--- src/rtl/br_order_buf.sv ---
// -----------------------------------------------------------------------------
// br_order_buf -- in-order branch order buffer for the tournament predictor.
//
// Each conditional-branch prediction made in fetch is captured here with its
// metadata: PC, local/global/final directions, local history, BHR and RAS
// pointer. The entry is held until the branch retires. On retire the head
// entry is replayed, one cycle later, as the registered bob_* update bundle,
// together with the resolved direction and the chooser-update controls.
//
// Ports
//   clock, reset_n           core clock, asynchronous active-low reset
//   flush_rt_i               retire-stage flush; empties the buffer
//   alloc_*_i                allocation request and prediction metadata
//   rt_condbr_val_i          a conditional branch is retiring (pop head)
//   rt_brdir_i               resolved direction of the retiring branch
//   bob_stall_o              buffer full (combinational)
//   bob_count_o              occupancy, 0..DEPTH
//   bob_valid_o              update bundle valid (one cycle per retire)
//   bob_pc_o .. bob_mispred_o  registered update bundle payload
// -----------------------------------------------------------------------------
module br_order_buf #(
   parameter int DEPTH = 16,
   parameter int PTR_W = 4,
   parameter int LH_W  = 10,
   parameter int GH_W  = 12,
   parameter int RAS_W = 4
) (
   input  logic               clock,
   input  logic               reset_n,
   input  logic               flush_rt_i,
   input  logic               alloc_val_i,
   input  logic [63:0]        alloc_pc_i,
   input  logic               alloc_lpred_i,
   input  logic               alloc_gpred_i,
   input  logic               alloc_fpred_i,
   input  logic [LH_W-1:0]    alloc_lochist_i,
   input  logic [GH_W-1:0]    alloc_bhr_i,
   input  logic [RAS_W-1:0]   alloc_rasptr_i,
   input  logic               rt_condbr_val_i,
   input  logic               rt_brdir_i,
   output logic               bob_stall_o,
   output logic [PTR_W:0]     bob_count_o,
   output logic               bob_valid_o,
   output logic [63:0]        bob_pc_o,
   output logic               bob_brdir_o,
   output logic               bob_chwe_o,
   output logic               bob_chdir_o,
   output logic [LH_W-1:0]    bob_lochist_o,
   output logic [GH_W-1:0]    bob_bhr_o,
   output logic [RAS_W-1:0]   bob_rasptr_o,
   output logic               bob_mispred_o
);

   // Per-branch payload held in the buffer
   typedef struct packed {
      logic [63:0]      pc;
      logic             lpred;
      logic             gpred;
      logic             fpred;
      logic [LH_W-1:0]  lochist;
      logic [GH_W-1:0]  bhr;
      logic [RAS_W-1:0] rasptr;
   } entry_t;

   localparam logic [PTR_W:0]   CNT_FULL = (PTR_W+1)'(DEPTH);
   localparam logic [PTR_W:0]   CNT_ONE  = (PTR_W+1)'(1);
   localparam logic [PTR_W:0]   CNT_ZERO = (PTR_W+1)'(0);
   localparam logic [PTR_W-1:0] PTR_ONE  = PTR_W'(1);
   localparam logic [PTR_W-1:0] PTR_ZERO = PTR_W'(0);

   // Chooser moves toward global only when the two component predictors
   // disagree; the direction says whether global turned out right.
   function automatic logic chooser_we(input logic lpred, input logic gpred);
      return lpred ^ gpred;
   endfunction

   function automatic logic chooser_dir(input logic gpred, input logic brdir);
      return (gpred == brdir);
   endfunction

   function automatic logic is_mispred(input logic fpred, input logic brdir);
      return (fpred != brdir);
   endfunction

   entry_t            mem_r [DEPTH];
   logic [DEPTH-1:0]  valid_r;
   logic [PTR_W-1:0]  rd_r;
   logic [PTR_W-1:0]  wr_r;
   logic [PTR_W:0]    count_r;

   logic              full_s;
   logic              retire_ok_s;
   logic              alloc_ok_s;
   entry_t            entry_in_s;
   entry_t            head_s;
   logic [PTR_W:0]    count_nxt_s;
   logic [DEPTH-1:0]  valid_nxt_s;

   assign full_s      = (count_r == CNT_FULL);
   assign retire_ok_s = rt_condbr_val_i && (count_r != CNT_ZERO);
   // A full buffer can still accept when the head leaves in the same cycle.
   assign alloc_ok_s  = alloc_val_i && !flush_rt_i && (!full_s || retire_ok_s);
   assign head_s      = mem_r[rd_r];
   assign bob_stall_o = full_s;
   assign bob_count_o = count_r;

   // Pack incoming prediction metadata into an entry
   always_comb begin
      entry_in_s         = '0;
      entry_in_s.pc      = alloc_pc_i;
      entry_in_s.lpred   = alloc_lpred_i;
      entry_in_s.gpred   = alloc_gpred_i;
      entry_in_s.fpred   = alloc_fpred_i;
      entry_in_s.lochist = alloc_lochist_i;
      entry_in_s.bhr     = alloc_bhr_i;
      entry_in_s.rasptr  = alloc_rasptr_i;
   end

   // Next occupancy: simultaneous alloc and retire cancel out
   always_comb begin
      count_nxt_s = count_r;
      case ({alloc_ok_s, retire_ok_s})
         2'b10:   count_nxt_s = count_r + CNT_ONE;
         2'b01:   count_nxt_s = count_r - CNT_ONE;
         default: count_nxt_s = count_r;
      endcase
   end

   // Next entry-valid vector; retire clears before alloc sets so a full
   // buffer with alloc+retire on the same slot ends up valid.
   always_comb begin
      valid_nxt_s = valid_r;
      if (retire_ok_s) begin
         valid_nxt_s[rd_r] = 1'b0;
      end else begin
         valid_nxt_s = valid_nxt_s;
      end
      if (alloc_ok_s) begin
         valid_nxt_s[wr_r] = 1'b1;
      end else begin
         valid_nxt_s = valid_nxt_s;
      end
   end

   // Entry payload storage; not reset, qualified by valid_r
   always_ff @(posedge clock) begin
      if (alloc_ok_s) begin
         mem_r[wr_r] <= entry_in_s;
      end
   end

   // Pointers, occupancy and valid bits; flush empties the buffer
   always_ff @(posedge clock or negedge reset_n) begin
      if (!reset_n) begin
         rd_r    <= PTR_ZERO;
         wr_r    <= PTR_ZERO;
         count_r <= CNT_ZERO;
         valid_r <= '0;
      end else if (flush_rt_i) begin
         rd_r    <= PTR_ZERO;
         wr_r    <= PTR_ZERO;
         count_r <= CNT_ZERO;
         valid_r <= '0;
      end else begin
         count_r <= count_nxt_s;
         valid_r <= valid_nxt_s;
         if (retire_ok_s) begin
            rd_r <= rd_r + PTR_ONE;
         end
         if (alloc_ok_s) begin
            wr_r <= wr_r + PTR_ONE;
         end
      end
   end

   // Registered update bundle; payload holds between retires. A retire in a
   // flush cycle is still reported.
   always_ff @(posedge clock or negedge reset_n) begin
      if (!reset_n) begin
         bob_valid_o   <= 1'b0;
         bob_pc_o      <= 64'h0;
         bob_brdir_o   <= 1'b0;
         bob_chwe_o    <= 1'b0;
         bob_chdir_o   <= 1'b0;
         bob_lochist_o <= '0;
         bob_bhr_o     <= '0;
         bob_rasptr_o  <= '0;
         bob_mispred_o <= 1'b0;
      end else begin
         bob_valid_o <= retire_ok_s && valid_r[rd_r];
         if (retire_ok_s) begin
            bob_pc_o      <= head_s.pc;
            bob_brdir_o   <= rt_brdir_i;
            bob_chwe_o    <= chooser_we(head_s.lpred, head_s.gpred);
            bob_chdir_o   <= chooser_dir(head_s.gpred, rt_brdir_i);
            bob_lochist_o <= head_s.lochist;
            bob_bhr_o     <= head_s.bhr;
            bob_rasptr_o  <= head_s.rasptr;
            bob_mispred_o <= is_mispred(head_s.fpred, rt_brdir_i);
         end
      end
   end

endmodule

--- config.mk ---
export PLATFORM = asap7
export DESIGN_NAME = br_order_buf
export DESIGN_NICKNAME = d
export VERILOG_FILES = /design/src/rtl/br_order_buf.sv
export SDC_FILE = /design/constraint.sdc
export NUM_CORES = 2
export LEC_CHECK = 0
export ABC_AREA = 1
export BUFFER_PORTS_ARGS = -buffer_cell BUFx2_ASAP7_75t_R
export CAP_MARGIN = 20
export CORE_MARGIN = 0.5
export CORE_UTILIZATION = 45
export CORNER = BC
export DETAILED_ROUTE_END_ITERATION = 10
export PLACE_DENSITY = 0.65
export SETUP_SLACK_MARGIN = 40.0
export SLEW_MARGIN = 10
export SYNTH_ARGS = -nofsm -noshare
export SYNTH_HDL_FRONTEND = slang
export SYNTH_SLANG_ARGS = --single-unit
--- constraint.sdc ---
# times in ps, capacitances in fF
create_clock -name clock -period 240 [get_ports clock]
set_input_delay 0 -clock clock [delete_from_list [all_inputs] [get_ports clock]]
set_output_delay 0 -clock clock [all_outputs]
set_load 1 [all_outputs]
==> impl_metrics.csv <==
group,metric,value,unit
run_status,outcome,"finished, violations left",
run_status,violations,"negative setup slack",
cts,cts_tree,"done",
cts,cts_buffer_depth,3,
global_routing,grt_use_m2,31.08,%
timing,fin_crit,293.7,ps
timing,slew_viol_final,0,
worst_setup_path,critPathCapture,"mem_r[3][0]",
worst_setup_path,slowest_stage,"DFFASRHQNx1",
worst_setup_path,required,305,ps
logic_synthesis,syn_avg_cell_area,0.1318,µm²
placement,dp_hpwl,18570,µm
floorplanning,initial_core_util,45.24,%
floorplanning,die_w,51.14,µm
floorplanning,boundaryPins,200,
global_routing,overflow,0,
logic_synthesis,yosys_warnings,1,
cts,clkSinkCount,1612,
timing,timing.hold.ws,18.84,ps
worst_setup_path,timing.rr.end,"mem_r[3][0]",
timing,setup_viol,1567,
routing,dr.first_iter.drc_count,1185,
logic_synthesis,async_flop_share,7.692,%
logic_synthesis,yosys.area.top_type,"DFFHQNx1",
placement,placedCellCount,9378,
worst_setup_path,reg2reg_from,"bob_count_o[2]",
timing,hold_viol,0,
final_layout,post-route-util,52.80,%
cts,clock_latency,84,ps
logic_synthesis,ys_seq_area_share,42.51,%
worst_setup_path,worst-endpoint-arrival,359,ps
worst_setup_path,rrSetupSlack,-54,ps
floorplanning,die_area,2615,µm²
timing,fin_setup_tns,-47081,ps
timing,setup_slack,-53.72,ps
timing,skew,10.92,ps
routing,via_count,79970,
worst_hold_path,hold_path_class,"primary input to asynchronous set/reset pin",
timing,relSlewSlack,19.83,%
worst_setup_path,crit_top_cell,"AOI21x1",
timing,worst_slew_pin_slew,256.5,ps
global_routing,grt_use_m4,1.558,%
worst_setup_path,crit_path_end_kind,"register",
routing,viasPerCell,7.812,
worst_setup_path,critical_path_class,"register to register",
global_routing,grt_max_degree,60,
routing,first_pass_iters,4,
global_routing,grt_usage,12.65,%
floorplanning,num_rows,185,
cts,cts_buffers,85,
global_routing,busiest_layer,"M2",
placement,port_buffers,199,
power_and_ir_drop,power.density,22480,nW/µm²
floorplanning,core,2500,µm²
logic_synthesis,synthFlopType,"DFFHQNx1",
routing,postRouteWirelength,28110,µm
worst_setup_path,r2r_cells,10,
routing,wire_per_inst,2.746,µm
routing,drc,0,
logic_synthesis,synth_area,1131,µm²
worst_setup_path,critPathLaunch,"bob_count_o[2]",
timing,min_period_over_period,122.4,%
logic_synthesis,ys_seq_elements,1612,
worst_setup_path,slowest_delay,45,ps
final_layout,drive_gt1_share,23.64,%
worst_setup_path,critPathLaunchType,"register",
final_layout,final_cells,10240,
cts,htree_levels,3,
floorplanning,die_h,51.14,µm
logic_synthesis,synthCells,8584,
cts,cts-root-buf,"BUFx16f",
worst_setup_path,cp_max_fo,22,
run,max-cap-violations,0,
logic_synthesis,ys_types,34,
logic_synthesis,synth.area.top_cells,"DFFHQNx1, AOI21x1, OAI21x1, AO22x1, INVx1",
routing,ant_nets,0,
final_layout,nets,9712,
global_routing,grt_pass1_wl,41280,µm
timing,rsz0062_at_grt,"true",
timing,max_freq,3405,MHz
placement,routabilityCongestion,0.5598,
cts,clk_pin_slew_worst_paths,15,ps
final_layout,insertedDiodeCount,0,
worst_setup_path,path_cells,"NAND2x1 -> NOR2x1 -> AND2x4 -> AOI21x1 -> BUFx6f -> AND3x4 -> BUFx24 -> BUFx6f -> AOI21x1 -> AOI21x1",
final_layout,syn2layout_area_growth,16.69,%
power_and_ir_drop,ir_drop,9202,µV
global_routing,m3_usage,27.02,%
global_routing,first_global_vias,70440,
power_and_ir_drop,leakage,0.8843,µW
power_and_ir_drop,finalPower,29680,µW
logic_synthesis,synth_top_area_share,38.35,%
==> Yosys cell counts, types with 30 or more instances <==
library cell	number
BUFx2	474
DFFASRHQNx1	124
NAND2x1	749
BUFx3	180
OAI21x1	1048
AOI21x1	1519
NAND2x2	49
DFFHQNx1	1488
AO21x1	41
NOR2x1	83
AO22x1	716
AOI22x1	84
AND3x1	94
INVx1	1697
BUFx6f	30
OA21x2	92
==> metrics by stage <==
step / worst slack [ps] / cell area (µm²)
after global placement: -38.07 / 1206
after floorplan: -17.36 / 1184
after global routing: -56.23 / 1320
after CTS: -34.76 / 1307
after detailed placement: -36.71 / 1206
final: -53.72 / 1320
==> layout by cell type, fill, tap and decap left out, drive strengths merged, types with 6 or more instances in the layout <==
master,count
AND2,11
AND3,95
AO21,41
AO22,716
AOI21,1519
AOI211,10
AOI22,84
BUF,1675
DFFASRHQN,124
DFFHQN,1488
INV,1722
NAND2,798
NAND3,6
NOR2,85
OA21,92
OA22,8
OAI21,1048
OR2,21
TIEHI,124
==> worst max-delay path: cells and delay by family (launching register included) <==
| family | cells | cell delay, ps |
|---|---|---|
| simple gates | 4 | 76 |
| flops | 1 | 45 |
| buf+inv | 3 | 73 |
| compound gates | 3 | 45 |
==> cell families (layout without fill, tap and decap cells) <==
logic type | Yosys count | in the layout | synth area share, %
compound gates | 3519 | 3519 | 37.27
buf+inv | 2426 | 3398 | 11.90
flops | 1612 | 1612 | 42.51
simple gates | 1019 | 1020 | 8.212
xor+xnor | 5 | 5 | 0.07088
fa+ha+maj | 2 | 2 | 0.03609
other cells | 1 | 124 | 0.003866
==> how the worst min path moves through the flow <==
| stage | start | to | slack [ps] | cells after the start |
|---|---|---|---|---|
| 6_report | reset_n | bob_lochist_o[3] | 19 | 7 |
| 3_5_place_dp | reset_n | bob_lochist_o[0] | 18 | 1 |
| 2_1_floorplan | reset_n | bob_bhr_o[0] | -17 | 0 |
| 5_1_grt | alloc_fpred_i | mem_r[8][26] | 15 | 8 |
| 3_3_place_gp | reset_n | bob_lochist_o[0] | 18 | 1 |
| 4_1_cts | alloc_pc_i[53] | mem_r[4][82] | 0.2 | 9 |
==> registers in the layout (all words and copies together) (netlist names) <==
| register | count |
|---|---|
| mem_r | 1488 |
| bob_pc_o | 64 |
| valid_r | 16 |
| bob_bhr_o | 12 |
| bob_lochist_o | 10 |
| bob_count_o | 5 |
| bob_rasptr_o | 4 |
| rd_r | 4 |
| wr_r | 4 |
| bob_brdir_o | 1 |
| bob_chdir_o | 1 |
| bob_chwe_o | 1 |
| bob_mispred_o | 1 |
| bob_valid_o | 1 |
==> repair_timing <==
item / in CTS / in global routing
setup buffers: 28 / 44
hold buffers: 601 / 0
gates resized for setup: 134 / 116
endpoints found under the setup margin: 1612 / 1612
gates cloned: 12 / 18
pin swaps: 18 / 35
hold endpoints to repair: 1659 / 0
==> routing by layer <==
layer / up-vias / wire length, µm
M7: - / 0
M6: 0 / 0
M5: 0 / 417
M4: 322 / 2419
M3: 4049 / 14320
M2: 45840 / 10950
M1: 29760 / -
==> area by class of cell <==
| cell class | count | area, µm² |
|---|---|---|
| Multi-Input combinational cell | 4546 | 538.2 |
| Tap cell | 557 | 16.24 |
| Timing Repair Buffer | 1542 | 158.6 |
| Inverter | 1698 | 74.90 |
| Sequential cell | 1612 | 480.9 |
| Timing Repair inverter | 2 | 0.1166 |
| Clock buffer | 133 | 43.36 |
| Tie cell | 124 | 5.424 |
| Clock inverter | 23 | 2.464 |
| Fill cell | 12240 | 1180 |
==> where the power goes <==
part / switching (µW) / total (µW) / internal [µW]
sequential: 543 / 12900 / 12300
combinational: 4490 / 7650 / 3160
clock: 3780 / 9160 / 5380
No activity file was read; power rests on OpenSTA's default activity.
